`src/rtl/ptp_xgmii_rx_monitor.sv`:
```
// ptp_xgmii_rx_monitor
// Receive-side monitor for a 64-bit XGMII stream. It finds frames using the
// start and terminate control characters, checks the preamble/SFD, the frame
// length and any error characters, and extracts the EtherType (skipping one
// optional 0x8100 tag) and the PTP messageType. For every frame it emits a
// one-cycle report and updates running counters. FCS is not checked.
//
// States:
//   IDLE | between frames, waiting for /S/ in lane 0 or lane 4
//   PRE  | lane-4 start seen; this word holds the rest of the preamble and SFD
//        | in lanes 0..3 and frame bytes 0..3 in lanes 4..7
//   DATA | inside a frame, collecting frame bytes
//
// Ports:
//   rx_clk          clock; all logic runs on its rising edge
//   rst             synchronous active-high reset
//   xge_rxd_i[63:0] XGMII data; lane n is bits [8n+7:8n], lane 0 is first on the wire
//   xge_rxc_i[7:0]  XGMII control; bit n set means lane n is a control character
//   frame_valid_o   one-cycle pulse when the report fields below are valid
//   frame_len_o     frame bytes from DA through FCS, saturating at 16'hFFFF
//   eth_type_o      EtherType; the inner one when a VLAN tag is present
//   is_ptp_o        eth_type_o equals PTP_ETYPE
//   ptp_msg_type_o  low nibble of the first payload byte; 0 when not PTP
//   err_o           [0] bad preamble/SFD, [1] control char inside frame,
//                   [2] length out of range, [3] frame truncated by new /S/
//   frame_cnt_o     number of reported frames; wraps
//   err_cnt_o       number of reported frames with errors; saturates
module ptp_xgmii_rx_monitor #(
  parameter int unsigned MIN_LEN   = 64,
  parameter int unsigned MAX_LEN   = 1522,
  parameter logic [15:0] PTP_ETYPE = 16'h88F7
) (
  input  logic        rx_clk,
  input  logic        rst,
  input  logic [63:0] xge_rxd_i,
  input  logic [7:0]  xge_rxc_i,
  output logic        frame_valid_o,
  output logic [15:0] frame_len_o,
  output logic [15:0] eth_type_o,
  output logic        is_ptp_o,
  output logic [3:0]  ptp_msg_type_o,
  output logic [3:0]  err_o,
  output logic [31:0] frame_cnt_o,
  output logic [15:0] err_cnt_o
);

  localparam logic [7:0] C_START = 8'hFB;
  localparam logic [7:0] C_TERM  = 8'hFD;
  localparam logic [7:0] C_ERR   = 8'hFE;
  localparam logic [7:0] C_PRE   = 8'h55;
  localparam logic [7:0] C_SFD   = 8'hD5;

  typedef enum logic [1:0] {S_IDLE, S_PRE, S_DATA} state_t;

  state_t         state_q, state_d;
  logic [15:0]    len_q, len_d;
  // Captured header bytes at offsets 12, 13, 14, 16, 17 and 18. They are
  // cleared at frame start, so any field the frame never reaches reports 0.
  logic [5:0][7:0] fld_q, fld_d;
  logic           pre_err_q, pre_err_d;
  logic           ctl_err_q, ctl_err_d;

  logic           valid_q;
  logic [15:0]    flen_q, etype_q, ecnt_q;
  logic           ptp_q;
  logic [3:0]     msg_q, err_q;
  logic [31:0]    fcnt_q;

  logic           lane0_s, lane4_s, pre0_ok, pre4_ok, sfd_ok;
  logic [16:0]    off;
  logic           stop, found_t, found_s, rep;
  logic [2:0]     end_lane;
  logic [7:0]     lane_b;
  logic           start0, start4;
  logic [15:0]    outer_et;
  logic [15:0]    rep_len, rep_et;
  logic [7:0]     rep_pay;
  logic           rep_ptp;
  logic [3:0]     rep_msg, rep_err;

  assign lane0_s = xge_rxc_i[0] && (xge_rxd_i[7:0] == C_START);
  assign lane4_s = xge_rxc_i[4] && (xge_rxd_i[39:32] == C_START);
  assign pre0_ok = (xge_rxd_i[63:8] == {C_SFD, {6{C_PRE}}}) && (xge_rxc_i[7:1] == 7'd0);
  assign pre4_ok = (xge_rxd_i[63:40] == {3{C_PRE}}) && (xge_rxc_i[7:5] == 3'd0);
  assign sfd_ok  = (xge_rxd_i[31:0] == {C_SFD, {3{C_PRE}}}) && (xge_rxc_i[3:0] == 4'd0);

  always_comb begin
    state_d   = state_q;
    len_d     = len_q;
    fld_d     = fld_q;
    pre_err_d = pre_err_q;
    ctl_err_d = ctl_err_q;
    off       = {1'b0, len_q};
    stop      = 1'b0;
    found_t   = 1'b0;
    found_s   = 1'b0;
    end_lane  = 3'd0;
    lane_b    = 8'd0;
    start0    = 1'b0;
    start4    = 1'b0;

    if (state_q != S_IDLE) begin
      if (state_q == S_PRE && !sfd_ok) pre_err_d = 1'b1;
      // Walk the lanes in wire order until the first /T/ or /S/. In PRE only
      // lanes 4..7 carry frame bytes.
      for (int i = 0; i < 8; i++) begin
        lane_b = xge_rxd_i[8*i +: 8];
        if (!stop && (state_q == S_DATA || i >= 4)) begin
          if (xge_rxc_i[i] && (lane_b == C_TERM || lane_b == C_START)) begin
            stop     = 1'b1;
            found_t  = (lane_b == C_TERM);
            found_s  = (lane_b == C_START);
            end_lane = 3'(i);
          end else begin
            if (xge_rxc_i[i]) ctl_err_d = 1'b1;
            // /E/ only flags the error; any other stray control char still
            // occupies a byte position.
            if (!xge_rxc_i[i] || lane_b != C_ERR) begin
              case (off)
                17'd12:  fld_d[0] = lane_b;
                17'd13:  fld_d[1] = lane_b;
                17'd14:  fld_d[2] = lane_b;
                17'd16:  fld_d[3] = lane_b;
                17'd17:  fld_d[4] = lane_b;
                17'd18:  fld_d[5] = lane_b;
                default: ;
              endcase
              off = off + 17'd1;
            end
          end
        end
      end
    end

    len_d    = off[16] ? 16'hFFFF : off[15:0];
    rep      = found_t | found_s;
    outer_et = {fld_d[0], fld_d[1]};
    rep_len  = len_d;
    rep_et   = (outer_et == 16'h8100) ? {fld_d[3], fld_d[4]} : outer_et;
    rep_pay  = (outer_et == 16'h8100) ? fld_d[5] : fld_d[2];
    rep_ptp  = (rep_et == PTP_ETYPE);
    rep_msg  = rep_ptp ? rep_pay[3:0] : 4'd0;
    rep_err  = {found_s,
                (32'(rep_len) < MIN_LEN) || (32'(rep_len) > MAX_LEN),
                ctl_err_d,
                pre_err_d};

    if (state_q == S_IDLE) begin
      start0 = lane0_s;
      start4 = !lane0_s && lane4_s;
    end else if (found_s) begin
      start0 = (end_lane == 3'd0);
      start4 = (end_lane == 3'd4);
    end else if (found_t) begin
      // /T/ in the low half may share its word with a lane-4 /S/.
      start4 = (end_lane < 3'd4) && lane4_s;
    end

    if (start0 || start4) begin
      state_d   = start0 ? S_DATA : S_PRE;
      len_d     = 16'd0;
      fld_d     = '0;
      ctl_err_d = 1'b0;
      pre_err_d = start0 ? !pre0_ok : !pre4_ok;
    end else if (rep) begin
      state_d = S_IDLE;
    end else if (state_q == S_PRE) begin
      state_d = S_DATA;
    end
  end

  always_ff @(posedge rx_clk) begin
    if (rst) begin
      state_q   <= S_IDLE;
      len_q     <= 16'd0;
      fld_q     <= '0;
      pre_err_q <= 1'b0;
      ctl_err_q <= 1'b0;
      valid_q   <= 1'b0;
      flen_q    <= 16'd0;
      etype_q   <= 16'd0;
      ptp_q     <= 1'b0;
      msg_q     <= 4'd0;
      err_q     <= 4'd0;
      fcnt_q    <= 32'd0;
      ecnt_q    <= 16'd0;
    end else begin
      state_q   <= state_d;
      len_q     <= len_d;
      fld_q     <= fld_d;
      pre_err_q <= pre_err_d;
      ctl_err_q <= ctl_err_d;
      valid_q   <= rep;
      if (rep) begin
        flen_q  <= rep_len;
        etype_q <= rep_et;
        ptp_q   <= rep_ptp;
        msg_q   <= rep_msg;
        err_q   <= rep_err;
        fcnt_q  <= fcnt_q + 32'd1;
        if (rep_err != 4'd0 && ecnt_q != 16'hFFFF) ecnt_q <= ecnt_q + 16'd1;
      end
    end
  end

  assign frame_valid_o  = valid_q;
  assign frame_len_o    = flen_q;
  assign eth_type_o     = etype_q;
  assign is_ptp_o       = ptp_q;
  assign ptp_msg_type_o = msg_q;
  assign err_o          = err_q;
  assign frame_cnt_o    = fcnt_q;
  assign err_cnt_o      = ecnt_q;

endmodule

```
`config.mk`:
```
export PLATFORM = ihp-sg13g2
export DESIGN_NAME = ptp_xgmii_rx_monitor
export DESIGN_NICKNAME = d
export VERILOG_FILES = /design/src/rtl/ptp_xgmii_rx_monitor.sv
export SDC_FILE = /design/constraint.sdc
export NUM_CORES = 1
export LEC_CHECK = 0
export BUFFER_PORTS_ARGS = -buffer_cell sg13g2_buf_2
export CORE_ASPECT_RATIO = 0.5
export CORE_MARGIN = 22
export CORE_UTILIZATION = 46
export CTS_BUF_LIST = sg13g2_buf_8
export DETAILED_ROUTE_END_ITERATION = 16
export GPL_TIMING_DRIVEN = 0
export SETUP_SLACK_MARGIN = 0.2
export SKIP_CTS_REPAIR_TIMING = 1
export SYNTH_ARGS = -nofsm -noshare
export SYNTH_HDL_FRONTEND = slang
export SYNTH_SLANG_ARGS = --single-unit
```
`constraint.sdc`:
```
create_clock -name rx_clk -period 6.7 [get_ports rx_clk]
set_input_delay 0.335 -clock rx_clk [delete_from_list [all_inputs] [get_ports rx_clk]]
set_output_delay 0.335 -clock rx_clk [all_outputs]
set_load 0.005 [all_outputs]
```
==> results.ini, run 1 <==
[power_and_ir_drop]
p_per_area_mw_per_mm2=59.0
leakage_nw=2200
peakVddDrop_uv=3350

[synthesis]
yosys.area.top_type_share=0.225
synth_top_cell_by_area=dfrbpq_1
yosys_register_bits=150
ys_seq_area_frac=0.225
syn_area_sq_mm=0.0327
yosys.cell_types.count=44
yosysMostFrequentCell=nor2_1
synth_area_leaders=dfrbpq_1, mux2_1, nor2_1, a21oi_1, buf_1
syn_inst=2533
ys_top_cells_by_count=nor2_1, buf_1, mux2_1, nand2_1, a21oi_1
ys.flop_type=dfrbpq_1
yosys_warnings=1
syn_area_per_cell_sq_um=12.9

[final_layout]
syn_to_final_growth_pct=13.1
finalInstanceArea_sq_mm=0.0369
fillers=4233
layout-drive-gt1-share=0.132
layout.nets=3048
antennaDiodeCount=0

[clocking]
insertion_delay_ps=310
cts.clk_slew.worst_paths_ps=30
cts_buffers=49
ctsRootBufferMaster=buf_8
htree_levels=5
cts_sinks=150
cts_tree=built
clockBufferDepth=3

[timing]
fin_crit_ps=6180
maxSlewHeadroom=0.775
tns_ps=0
fin_crit_sh=0.922
tightest_slew_ps=564
clock_skew_ps=6.13
fanout_violations=1
fmaxAchievable_ghz=0.162
finalHoldViolations=0
slew_viol_final=0
rsz0062_at_grt=false
setup_viol=0

[flow_run]
max-cap-violations=0

[placement]
dpl.hpwl_um=85100
port_buffers=101
routabilityCongestion=0.538
placed_area_sq_mm=0.0355

[setup_path]
slowest_delay_ps=270
cp_max_fo=8
slowest_stage=dfrbpq_1
cpMostUsedCell=buf_8
rrSetupSlack_ps=520
startpoint_type=register
critPathTopFamily=simple AND/OR/NAND/NOR gates
crit_type=reg -> reg
critPathRequiredTime_ps=6880
path_buf_inv=16
end_kind=register
arrival_ps=6360

[drt]
final_antenna_net_count=0
wl_um=101000
viasPerCell=6.55
vias=19500
wl_per_cell_um=34.0
drc=0
firstDrtPassIters=5
drt-initial-drc-count=1544

[worst_hold_path]
min_path_type=in -> reg

[global_route]
grt_pass1_vias=19500
antenna_found_initial=0
grt.overflow.total=0
grt_max_degree=17
globalRoutemetal2Util=0.275
grt.metal3_usage=0.243
grt_use_metal4=0.00293
grt_use_total=0.131
top_usage_layer=Metal2
grt_pass1_wl_um=146000

[floorplan]
rows=49
ioPinCount=164
core_area_sq_mm=0.0697
dieWidth_um=421
start_util=0.469
die_area_sq_mm=0.0978
die_h_um=232
taps=0

[run_status]
violations=fanout limit
status=finished, violations left

## path summary, 6_finish.rpt
kind                        from                end  depth (start not counted)
setup / recovery        len_q[0]  ptp_msg_type_o[1]                         39
setup reg to reg        len_q[0]  ptp_msg_type_o[1]                         39
hold reg to reg   frame_len_o[5]     frame_len_o[5]                          2
hold / removal               rst       err_cnt_o[3]                          3
## kinds of logic after synthesis
family | Yosys count | synth area share
buffers and inverters | 419 | 0.125
and+or+nand+nor | 1172 | 0.335
xor gates and xnor gates | 125 | 0.0556
DFF | 150 | 0.225
muxes | 208 | 0.116
AOI/OAI and AO/OA | 458 | 0.143
other | 1 | 0.000222
## routing by layer
layer	up-vias	part of all wire	routed length, um
Metal1	9565	-	-
Metal2	9150	0.43	44100
Metal3	772	0.51	52000
Metal4	41	0.045	4570
Metal5	-	0.0081	823
## worst register-to-register path: cells and delay by family, from the launching register on
family,cells,stage delay [ps]
XOR/XNOR,2,370
AND/OR/NAND/NOR,13,2090
buffers and inverters,16,1960
AO/OA/AOI/OAI,7,1140
flip-flops,1,270
multiplexers,1,250
## registers in the layout, summed over array words and instances (netlist names), 2 cells and up
register        cells
fld_q              40
len_q              16
frame_len_o        16
err_cnt_o          16
frame_cnt_o        32
eth_type_o         16
ptp_msg_type_o      4
err_o               4
state_q             2
## layout make-up
type	instances	area, sq um	share of cell area
sequential	150	7350	0.199
clock inverter	10	54.4	0.00147
clock buffer	49	1160	0.0313
multi-input combinational	1963	21300	0.575
inverter	65	359	0.00972
tie	150	1090	0.0295
timing repair buffer	241	1950	0.0528
buffer	354	3730	0.101
## power by group
group          switching [W]  internal, W
logic              0.0000921    0.0000416
registers        0.000000336      0.00121
clock network       0.000290     0.000539
total               0.000382      0.00179
## per-stage QoR
stage / power (W) / utilization / setup slack (ps) / std cells / hold slack [ps]
floorplan: 0.00131 / - / 1770 / 2682 / 273
global placement: 0.00135 / 0.497 / 824 / 2783 / 290
detailed placement: 0.00135 / 0.510 / 179 / 2904 / 295
global route: 0.00224 / 0.530 / 170 / 2982 / 227
finish: 0.00218 / 0.530 / 520 / 2982 / 248
CTS: 0.00218 / 0.527 / 318 / 2963 / 225
## cells in the final DEF, fill, tap and decap left out, types with 91 or more instances in the layout
| cell type | netlist | layout |
|---|---|---|
| buf_1 | 213 | 341 |
| nor2_1 | 277 | 277 |
| mux2_1 | 195 | 195 |
| nand2_1 | 192 | 190 |
| buf_2 | 63 | 175 |
| a21oi_1 | 176 | 175 |
| dfrbpq_1 | 150 | 150 |
| tiehi | 1 | 150 |
| o21ai_1 | 148 | 148 |
| and2_1 | 105 | 105 |
| buf_8 | 42 | 91 |
No activity file was read; power rests on OpenSTA's default activity.
==> inputs of run 2 (changes only) <==
Settings changed: BUFFER_PORTS_ARGS -buffer_cell sg13g2_buf_2 to not set, CELL_PAD_IN_SITES_DETAIL_PLACEMENT set to 0, CELL_PAD_IN_SITES_GLOBAL_PLACEMENT set to 2, CORE_UTILIZATION 46 to 42, DONT_BUFFER_PORTS set to 1, PLACE_DENSITY_LB_ADDON set to 0.1.
==> results.ini, run 2 (synthesis gave the netlist of run 1 again) <==
[run_status]
status=finished, violations left  ; unchanged
violations=fanout limit  ; unchanged

[setup_path]
slowest_delay_ps=290  ; was 270 ps
slowest_stage=dfrbpq_1  ; unchanged
arrival_ps=6380  ; was 6360 ps
crit_type=reg -> reg  ; unchanged
critPathRequiredTime_ps=6890  ; was 6880 ps
end_kind=register  ; unchanged
cp_max_fo=8  ; unchanged
cpMostUsedCell=buf_1  ; was buf_8
startpoint_type=register  ; unchanged

[clocking]
insertion_delay_ps=310  ; about the same
ctsRootBufferMaster=buf_8  ; unchanged
cts_sinks=150  ; unchanged
cts_tree=built  ; unchanged
htree_levels=5  ; unchanged
cts.clk_slew.worst_paths_ps=30  ; about the same
cts_buffers=49  ; unchanged
clockBufferDepth=3  ; unchanged

[final_layout]
final_common_cell=buf_1  ; unchanged
antennaDiodeCount=0  ; unchanged
largest_register_ffs=40  ; unchanged
final_cell_mix=buf_1, nor2_1, mux2_1  ; unchanged
layout-drive-gt1-share=0.107  ; was 0.132
layout.nets=2973  ; was 3048
top_register=fld_q  ; unchanged
syn_to_final_growth_pct=11.1  ; was 13.1%

[floorplan]
core_area_sq_mm=0.0760  ; was 0.0697 sq mm
start_util=0.430  ; was 0.469
die_h_um=241  ; was 232 um
taps=0  ; unchanged
die_area_sq_mm=0.106  ; was 0.0978 sq mm
rows=51  ; was 49
ioPinCount=164  ; unchanged
dieWidth_um=438  ; was 421 um

[timing]
whs_ps=241  ; was 248 ps
maxSlewHeadroom=0.780  ; was 0.775
setup_viol=0  ; unchanged
tightest_slew_ps=553  ; was 564 ps
slew_viol_final=0  ; unchanged
clock_skew_ps=8.20  ; was 6.13 ps
tns_ps=0  ; unchanged
fanout_violations=1  ; unchanged
rsz0062_at_grt=false  ; unchanged
fmaxAchievable_ghz=0.162  ; about the same
finalHoldViolations=0  ; unchanged
fin_crit_sh=0.924  ; was 0.922
fin_crit_ps=6190  ; was 6180 ps

[global_route]
grt.overflow.total=0  ; unchanged
antenna_found_initial=0  ; unchanged
grt_pass1_vias=19400  ; was 19500
grt_pass1_wl_um=154000  ; was 146000 um
grt_max_degree=17  ; unchanged
grt_use_total=0.132  ; was 0.131

[flow_run]
max-cap-violations=0  ; unchanged

[power_and_ir_drop]
peakVddDrop_uv=1030  ; was 3350 uV
leakage_nw=2610  ; was 2200 nW
p_per_area_mw_per_mm2=60.3  ; was 59.0 mW/mm^2

[drt]
wl_metal2_um=44600  ; was 44100 um
wl_metal4_um=3070  ; was 4570 um
vias=18900  ; was 19500
firstDrtPassIters=5  ; unchanged
final_antenna_net_count=0  ; unchanged
metal3_length_um=61600  ; was 52000 um
wl_um=109000  ; was 101000 um
drc=0  ; unchanged
viasPerCell=6.51  ; was 6.55
drt-initial-drc-count=1323  ; was 1544
wl_per_cell_um=37.7  ; was 34.0 um

[placement]
routabilityCongestion=0.529  ; was 0.538
dpl.hpwl_um=92400  ; was 85100 um
port_buffers=0  ; was 101

[worst_hold_path]
min_path_type=in -> reg  ; unchanged

==> run 2: changes by cell type in the layout (fill, tap and decap cells not counted), moves of 2 or more <==
| cell | change |
|---|---|
| buf_4 | +3 |
| buf_2 | -90 |
| buf_1 | +12 |
| a21oi_1 | -2 |
| a21oi_2 | +2 |
==> run 2: final timing paths <==
path                               startpoint                end  slack (ps)  depth (start not counted)
worst min-delay path                      rst       err_cnt_o[4]         240                          3
worst max register to register       len_q[1]  ptp_msg_type_o[1]         510                         38
worst min register to register  err_cnt_o[12]      err_cnt_o[12]         320                          2
worst max-delay path                 len_q[1]  ptp_msg_type_o[1]         510                         38
==> run 2: where the power goes <==
group	internal [W]	total, W	switching, W
combinational	0.0000402	0.000133	0.0000927
clock	0.000539	0.000842	0.000300
sequential	0.00121	0.00121	0.000000382
total	0.00179	0.00219	0.000393
==> run 2: layout make-up <==
| type | instances | area, sq um |
|---|---|---|
| clock buffer | 49 | 1160 |
| inverter | 65 | 361 |
| buffer | 354 | 3730 |
| tie | 150 | 1090 |
| clock inverter | 10 | 54.4 |
| fill | 4828 | 39700 |
| sequential | 150 | 7350 |
| multi-input combinational | 1963 | 21300 |
| timing repair buffer | 166 | 1270 |
==> run 2: through the flow <==
stage          worst slack, ps  cells  area [sq um]  utilization  power [W]
6_report                   510   2907         36300        0.477    0.00219
3_3_place_gp               562   2682         33700        0.444    0.00135
2_1_floorplan             1770   2682         33700            -    0.00131
5_1_grt                    186   2907         36300        0.477    0.00224
3_5_place_dp              26.4   2803         34600        0.456    0.00135
4_1_cts                    212   2862         35800        0.472    0.00219
==> run 2: critical path: cells and delay by family (launching register included) <==
kind	cells	cell delay, ps
buffers and inverters	16	2030
AOI/OAI and AO/OA	7	1170
muxes	1	120
xor gates and xnor gates	3	500
and+or+nand+nor	11	1950
DFF	1	290
==> run 2: per-layer routing <==
layer | GRT usage | up-vias | share of wire
Metal1 | - | 9430 | -
Metal2 | 0.253 | 8948 | 0.41
Metal3 | 0.270 | 533 | 0.56
Metal4 | 0.000480 | 21 | 0.028
Metal5 | 0 | - | 0.0019
